==> config.mk <==
export PLATFORM = asap7
export DESIGN_NAME = div_unit_flat
export DESIGN_NICKNAME = d
export VERILOG_FILES = /design/src/rtl/div_if.sv /design/src/rtl/div_unit.sv /design/src/flat_wrapper.sv
export SDC_FILE = /design/constraint.sdc
export NUM_CORES = 1
export LEC_CHECK = 0
export ABC_AREA = 1
export BUFFER_PORTS_ARGS = -buffer_cell BUFx4_ASAP7_75t_R
export CAP_MARGIN = 20
export CORE_ASPECT_RATIO = 1.4
export CORE_MARGIN = 1.5
export CORE_UTILIZATION = 60
export CORNER = BC
export DETAILED_ROUTE_END_ITERATION = 12
export MAX_ROUTING_LAYER = M5
export PLACE_DENSITY_LB_ADDON = 0.15
export SYNTH_ARGS = -nofsm -noshare
export SYNTH_HDL_FRONTEND = slang
export SYNTH_SLANG_ARGS = --single-unit
==> constraint.sdc <==
# times in ps, capacitances in fF
create_clock -name clk -period 585 [get_ports clk]
set_input_delay 0 -clock clk [delete_from_list [all_inputs] [get_ports clk]]
set_output_delay 0 -clock clk [all_outputs]
set_load 2 [all_outputs]
==> src/rtl/div_if.sv <==
// div_if: bundles the control-unit <-> divider signals.
//   master (control unit): drives initDiv, A, B; receives HI, LO, busy, divDone, divZero
//   slave  (divider):      receives initDiv, A, B; drives HI, LO, busy, divDone, divZero
interface div_if #(parameter int WIDTH = 32);
  logic             initDiv;
  logic [WIDTH-1:0] A, B, HI, LO;
  logic             busy, divDone, divZero;
  modport master(output initDiv, A, B, input HI, LO, busy, divDone, divZero);
  modport slave(input initDiv, A, B, output HI, LO, busy, divDone, divZero);
endinterface

==> src/rtl/div_unit.sv <==
// div_unit: multicycle signed restoring divider, remainder on HI, quotient on LO.
//   clk   : rising-edge clock
//   reset : asynchronous active-low reset
//   bus   : div_if slave (initDiv/A/B in; HI/LO/busy/divDone/divZero out)
module div_unit #(parameter int WIDTH = 32) (
  input logic  clk,
  input logic  reset,
  div_if.slave bus
);
  localparam int CW = $clog2(WIDTH);
  typedef enum logic [1:0] {IDLE, RUN, FIX, DONE} state_t;
  state_t           state_q, state_d;
  logic [WIDTH:0]   r_q, r_d, r_sh;
  logic [WIDTH-1:0] q_q, q_d, a_q, a_d, b_q, b_d, hi_q, hi_d, lo_q, lo_d;
  logic [CW-1:0]    cnt_q, cnt_d;
  logic             sa_q, sa_d, sb_q, sb_d, zero_q, zero_d, start, ge;
  always_comb begin
    start   = state_q == IDLE && bus.initDiv;
    // a_q holds the dividend magnitude and shifts out MSB-first into the remainder
    r_sh    = (r_q << 1) | {{WIDTH{1'b0}}, a_q[WIDTH-1]};
    ge      = r_sh >= {1'b0, b_q};
    state_d = state_q;
    r_d     = r_q;
    q_d     = q_q;
    a_d     = a_q;
    b_d     = b_q;
    sa_d    = sa_q;
    sb_d    = sb_q;
    cnt_d   = cnt_q;
    hi_d    = hi_q;
    lo_d    = lo_q;
    zero_d  = start && bus.B == '0;
    case (state_q)
      IDLE: if (start && bus.B != '0) begin
        sa_d    = bus.A[WIDTH-1];
        sb_d    = bus.B[WIDTH-1];
        a_d     = bus.A[WIDTH-1] ? -bus.A : bus.A;
        b_d     = bus.B[WIDTH-1] ? -bus.B : bus.B;
        r_d     = '0;
        q_d     = '0;
        cnt_d   = '0;
        state_d = RUN;
      end
      RUN: begin
        r_d     = ge ? r_sh - {1'b0, b_q} : r_sh;
        q_d     = {q_q[WIDTH-2:0], ge};
        a_d     = a_q << 1;
        cnt_d   = cnt_q + CW'(1);
        state_d = cnt_q == CW'(WIDTH - 1) ? FIX : RUN;
      end
      FIX: begin
        lo_d    = (sa_q ^ sb_q) ? -q_q : q_q;
        hi_d    = sa_q ? -r_q[WIDTH-1:0] : r_q[WIDTH-1:0];
        state_d = DONE;
      end
      default: state_d = IDLE;
    endcase
  end
  always_ff @(posedge clk or negedge reset) begin
    if (!reset) begin
      state_q <= IDLE;
      r_q     <= '0;
      q_q     <= '0;
      a_q     <= '0;
      b_q     <= '0;
      sa_q    <= 1'b0;
      sb_q    <= 1'b0;
      cnt_q   <= '0;
      hi_q    <= '0;
      lo_q    <= '0;
      zero_q  <= 1'b0;
    end else begin
      state_q <= state_d;
      r_q     <= r_d;
      q_q     <= q_d;
      a_q     <= a_d;
      b_q     <= b_d;
      sa_q    <= sa_d;
      sb_q    <= sb_d;
      cnt_q   <= cnt_d;
      hi_q    <= hi_d;
      lo_q    <= lo_d;
      zero_q  <= zero_d;
    end
  end
  assign bus.HI      = hi_q;
  assign bus.LO      = lo_q;
  assign bus.busy    = state_q != IDLE;
  assign bus.divDone = state_q == DONE;
  assign bus.divZero = zero_q;
endmodule

==> src/flat_wrapper.sv <==
// flat-port wrapper written by rule: the top's interface ports become plain ports
module div_unit_flat 
#(parameter int WIDTH = 32)
  (clk, reset, bus_initDiv, bus_A, bus_B, bus_HI, bus_LO, bus_busy, bus_divDone, bus_divZero);
  div_if #(.WIDTH(WIDTH)) bus_i ();
  input logic clk;
  input logic reset;
  input wire logic [$bits(bus_i.initDiv)-1:0] bus_initDiv;
  input wire logic [$bits(bus_i.A)-1:0] bus_A;
  input wire logic [$bits(bus_i.B)-1:0] bus_B;
  output wire logic [$bits(bus_i.HI)-1:0] bus_HI;
  output wire logic [$bits(bus_i.LO)-1:0] bus_LO;
  output wire logic [$bits(bus_i.busy)-1:0] bus_busy;
  output wire logic [$bits(bus_i.divDone)-1:0] bus_divDone;
  output wire logic [$bits(bus_i.divZero)-1:0] bus_divZero;
  assign bus_i.initDiv = bus_initDiv;
  assign bus_i.A = bus_A;
  assign bus_i.B = bus_B;
  assign bus_HI = bus_i.HI;
  assign bus_LO = bus_i.LO;
  assign bus_busy = bus_i.busy;
  assign bus_divDone = bus_i.divDone;
  assign bus_divZero = bus_i.divZero;
  div_unit #(.WIDTH(WIDTH)) u_core (.clk(clk), .reset(reset), .bus(bus_i));
endmodule
# Word level (Yosys, flattened, before mapping)
# Cells that the tools add are included.
dict set report totals {
  reg_bits 202
  in_bits 67
}
dict set report classes {
  n_lt_le_gt_ge 1
  n_reduce_logical 10
  n_addsub 6
  bitwise_logic 2
  mux 16
  eq_ne 5
}
# op n
set op_table {}
lappend op_table {{$mux W32} 8}
lappend op_table {{$pmux W32 S2} 3}
lappend op_table {{$neg A32 Y32} 4}
lappend op_table {{$ge A33 B32 Y1} 1}
lappend op_table {{$or A33 B1 Y33} 1}
lappend op_table {{$logic_not A32 Y1} 1}
lappend op_table {{$reduce_bool A32 Y1} 1}
lappend op_table {{$sub A32 B32 Y32} 1}
lappend op_table {{$pmux W5 S2} 1}
lappend op_table {{$pmux W2 S3} 1}
lappend op_table {{$add A5 B1 Y5 const B} 1}
lappend op_table {{$eq A5 B5 Y1 const B} 1}
lappend op_table {{$mux W5} 1}
lappend op_table {{$eq A2 B2 Y1 const B} 2}
lappend op_table {{$mux W2} 2}
lappend op_table {{$reduce_and A2 Y1} 2}
lappend op_table {{$reduce_bool A2 Y1} 2}
lappend op_table {{$logic_and A1 B1 Y1} 3}
lappend op_table {{$eq A2 B1 Y1 const B} 1}
lappend op_table {{$logic_not A2 Y1} 1}
lappend op_table {{$ne A2 B2 Y1 const B} 1}
lappend op_table {{$xor A1 B1 Y1} 1}

# Depth between registers and ports, before layout
dict set report logic_depth {
  word_depth 5
  mapped_depth 14
  ltp_nobuf 13
}

# Least setup slack after synthesis
# OpenSTA, ideal clock, no wires.
dict set report synth_timing {
  path_type {reg2reg}
  start {register u_core.r_q[0]}
  end {register u_core.hi_q[23] (netlist: u_core.bus.HI[23])}
  arrival_time_ps 248.9
  required_time_ps 570.2
  path_stages_with_launch 11
  setup_time_ps 14.8
  slack_ps 321.4
  n_path_buf 1
  path_cell_list {DFFASRHQNx1 > BUFx3 > NAND2x1 > NOR3x1 > NAND3x1 > NOR3x2 > NAND3x1 > OAI21x1 > NAND2x1 > XOR2x2 > AO21x1}
}
dict set report synth_via {
  elab_chain_len 2
}
# element line
set synth_lines {}
lappend synth_lines {{start: declaration} div_unit.sv:13} ;# logic [WIDTH:0] r_q, r_d, r_sh;
lappend synth_lines {{start signal: assignment} div_unit.sv:74} ;# r_q <= r_d;
lappend synth_lines {{$neg A32 Y32} div_unit.sv:53} ;# hi_d = sa_q ? -r_q[WIDTH-1:0] : r_q[WIDTH-1:0];
lappend synth_lines {{$mux W32} div_unit.sv:53}
lappend synth_lines {{end signal: assignment} div_unit.sv:81} ;# hi_q <= hi_d;
lappend synth_lines {{end: declaration} div_unit.sv:14} ;# logic [WIDTH-1:0] q_q, q_d, a_q, a_d, b_q, b_d, hi_q, hi_d, lo_q, lo_d;
# No other way between the ends.
# A chain may end at the register's enable or synchronous reset.

# Final worst setup path
dict set report layout_timing {
  start {register u_core.state_q[1]}
  end {register u_core.a_q[31]}
}
dict set report layout_via {
  elab_chain_len 5
  word_cells_on_any_way 8
}
# element line
set layout_lines {}
lappend layout_lines {{start: declaration} div_unit.sv:12} ;# state_t state_q, state_d;
lappend layout_lines {{start signal: assignment} div_unit.sv:73} ;# state_q <= state_d;
lappend layout_lines {{$logic_not A2 Y1} {div_unit.sv:18, div_unit.sv:33}}
lappend layout_lines {{$logic_and A1 B1 Y1} div_unit.sv:18} ;# start = state_q == IDLE && bus.initDiv;
lappend layout_lines {{$logic_and A1 B1 Y1} div_unit.sv:34} ;# IDLE: if (start && bus.B != '0) begin
lappend layout_lines {{$ne A2 B2 Y1 (no line)} --}
lappend layout_lines {{$reduce_and A2 Y1 (no line)} --}
lappend layout_lines {{end signal: assignment} div_unit.sv:64} ;# a_q <= '0;
lappend layout_lines {{end signal: assignment} div_unit.sv:76} ;# a_q <= a_d;
lappend layout_lines {{end: declaration} div_unit.sv:14}
# Parallel ways exist; a longest one is shown, timed or not.

==> key figures <==
Worst setup path
  • CP max stage cell: OAI21x1
  • WS Path Type: flop to flop
  • CP required: 638 ps
  • Critical Path Start Type: flop
  • Capturing point of the worst reg2reg path: u_core.a_q[31]
  • R2r startpoint: u_core.state_q[1]
  • Flop2flop setup slack: 203 ps
  • Worst-path fanout max: 56
  • Crit path cell chain: BUFx3, AND3x1, INVx1, OAI21x1, NAND2x1, BUFx3, NAND2x1, OAI21x1
  • Crit end category: flop
  • FF-to-FF path depth: 8
  • Worst setup path startpoint: u_core.state_q[1]
  • CP peak stage delay: 83 ps
  • Worst Setup EP: u_core.a_q[31]
  • Arrival @ worst endpoint: 435 ps

CTS
  • TritonCTS clock tree: done
  • CTS Buf Count: 12
  • Num Clock Sinks: 202
  • Clock Tree Buf Depth: 3
  • CTS Hold Bufs: 199
  • Root buffer cell: BUFx8
  • H-tree Lvls: 1
  • Post CTS Setup Buffer Count: 0
  • Clk Latency, worst-skew pair: 63 ps
  • # resized after CTS: 0
  • Clk slew on worst S/H paths: 17 ps

Routing
  • # DRC: 0
  • WL M4: 325 µm
  • Detail Route M3 WL: 2467 µm
  • Average vias per placed instance: 6.672
  • Initial DRT Pass Iterations: 4
  • Vias: 16.17k
  • WL/cell: 1.877 µm
  • Drt initial violations: 310
  • Drt total wl: 4549 µm
  • M2 wire length: 1677 µm
  • DRT antenna net count: 0

Power
  • Design Power: 5.007 mW
  • Pwr per Cell Area: 18530 mW/mm²
  • Pleak: 146.5 nW
  • VDD IR-drop max: 7.590 mV

Layout
  • P&R area growth vs syn: 16.66%
  • Area of the multi-input gates: 135.1 µm²
  • Final core utilization: 0.7103
  • FILL cells: 2112
  • Post-route cell area: 270.3 µm²
  • Ratio of cells with drive above 1 in the final layout: 0.2919
  • FF+latch area: 76.57 µm²
  • Final net count: 2318
  • # diodes: 0

Die
  • Die area: 514.6 µm²
  • DIE WIDTH: 19.61 µm
  • Initial Utilization: 0.6089
  • Core box area: 380.5 µm²
  • Rows: 85
  • Die H: 26.25 µm
  • Io pins: 134

Synthesis
  • Syn_area_per_cell: 0.1288 µm²
  • Synth warnings: 1
  • Top-area cell type share of the netlist area: 0.3305
  • Largest family of logic cells by synthesized area: compound AO/OA/AOI/OAI gates
  • Synth Flop Type: DFFASRHQNx1
  • Most instantiated library cell after synthesis: INVx1
  • Synth Register Bits: 202
  • Largest cells by area after synthesis: DFFASRHQNx1 (33%), AO21x1 (8.4%), NOR2x1 (8.2%)
  • Post-synthesis xor/xnor area fraction: 0.1106
  • Post-synthesis compound-gate area fraction: 0.2434
  • Most frequent cells after synthesis: INVx1 (243), AO21x1 (222), NOR2x1 (216)
  • Register area share after synthesis: 0.3305
  • Adder-Cell Fraction of Synth Area: 0.0008811
  • Largest area contributor in the netlist: DFFASRHQNx1
  • Mapped Cells: 1798
  • Share of flip-flops with an asynchronous set or reset: 1.000
  • Simple-gate share of the synthesized area: 0.2279
  • Yosys cell types: 40
  • Mapped cell area: 231.7 µm²

Timing
  • RSZ-0062 raised after global routing: no
  • Total negative slack: 0 ps
  • Fin. Hold Viols: 0
  • Slew headroom: 0.3039
  • Fin Hold WS: 0.3309 ps
  • Final setup viols: 0
  • Tmin final: 382.3 ps
  • Worst slew pin tran: 222.8 ps
  • Fmax: 2616 MHz
  • Clk_skew: 6.651 ps
  • Slew Limit Fails: 0
  • Final period utilization: 0.6535

Place
  • DP Area: 251.1 µm²
  • Routability cong.: 0.6366
  • Hpwl dp: 3442 µm
  • PortBufs: 133

GRT
  • GRT overflow: 0
  • GRT Total Usage: 0.1395
  • First-pass GRT wire length: 7494 µm
  • GR Layer Usage M2: 0.2444
  • Largest net degree at the start of global routing: 111
  • M4 usage in global routing: 0.01428
  • GRT Max-Usage Layer: M2
  • Vias in the first global route: 15.41k
  • M3 usage: 0.2408

Run
  • Max cap viols: 0

Hold path
  • Worst Hold Class: input port to async pin

Outcome
  • Run status: complete, no violations
==> layout make-up <==
class / count / share of cell area
Multi-Input combinational cell: 1240 / 0.4997
Sequential cell: 202 / 0.2833
Timing Repair Buffer: 343 / 0.1081
Inverter: 249 / 0.04073
Tie cell: 202 / 0.03269
Tap cell: 170 / 0.01834
Clock buffer: 15 / 0.01511
Clock inverter: 3 / 0.001942
==> placed cells by master, fill, tap and decap left out, types with 2 or more instances in the layout <==
master / Yosys / final
AND2x4: 4 / 4
NAND2x1: 130 / 130
XNOR2x1: 8 / 8
OA21x2: 40 / 40
NOR3x2: 3 / 3
OR2x2: 2 / 2
OR4x1: 5 / 5
AND4x1: 10 / 10
NAND2x2: 8 / 8
NAND3x2: 2 / 2
XOR2x2: 97 / 97
NAND3x1: 17 / 17
OR3x1: 3 / 3
AND3x1: 57 / 57
NOR2x1: 216 / 215
AND2x2: 68 / 68
NOR3x1: 11 / 11
TIEHIx1: 1 / 202
INVx3: 1 / 2
BUFx16f: 0 / 10
AO32x1: 4 / 4
BUFx6f: 12 / 3
INVx1: 243 / 242
BUFx3: 10 / 8
OR5x1: 2 / 2
AND5x1: 2 / 2
OAI21x1: 137 / 137
BUFx2: 77 / 199
NOR2x2: 10 / 11
AO21x1: 222 / 222
INVx2: 5 / 6
BUFx8: 0 / 5
AOI21x1: 72 / 72
OAI22x1: 52 / 52
XNOR2x2: 54 / 54
DFFASRHQNx1: 202 / 202
BUFx4: 0 / 133
==> metrics by stage <==
stage               setup WS, ps  cells
floorplan                  321.4   1999
global placement           235.7   2207
detailed placement         231.8   2207
CTS                        228.3   2424
global route               204.1   2424
finish                     202.7   2424
==> state kept, by name, summed over array words and instances (netlist names) <==
name and count:
u_core.bus.LO 32, u_core.state_q 2, u_core.cnt_q 5, u_core.sa_q 1, u_core.b_q 32, u_core.bus.divZero 1, u_core.a_q 32, u_core.q_q 32
u_core.sb_q 1, u_core.bus.HI 32, u_core.r_q 32
==> report_power, final <==
group / internal [mW] / switching (mW)
Sequential: 0.791 / 0.310
Combinational: 1.72 / 1.81
Clock: 0.199 / 0.184
==> worst min path at each step <==
| stage | end | cells past startpoint | slack [ps] |
|---|---|---|---|
| global placement | u_core.q_q[29] | 1 | 17 |
| finish | u_core.q_q[21] | 5 | 0.3 |
| detailed placement | u_core.q_q[29] | 1 | 16 |
| floorplan | u_core.a_q[0] | 0 | -17 |
| global route | u_core.a_q[25] | 6 | 2 |
| CTS | u_core.a_q[25] | 6 | 0.1 |
==> per-layer routing <==
| layer | vias to the layer above | share of wire |
|---|---|---|
| M3 | 687 | 0.54 |
| M6 | 0 | 0 |
| M5 | 0 | 0.017 |
| M4 | 54 | 0.071 |
| M1 | 6455 | - |
| M7 | - | 0 |
| M2 | 8978 | 0.37 |
==> logic make-up after synthesis <==
group,after synthesis
buffers and inverters,355
XOR/XNOR,159
adder cells (fa/ha/maj),1
AND/OR/NAND/NOR,550
other,1
AO/OA/AOI/OAI,530
flip-flops,202
==> critical path, delay by kind of cell, from the launching register on <==
| kind | cells | cell delay [ps] |
|---|---|---|
| buffers and inverters | 3 | 113 |
| DFF | 1 | 44 |
| and+or+nand+nor | 3 | 73 |
| AOI/OAI and AO/OA | 2 | 94 |
Power figures use the tool's default switching activity.
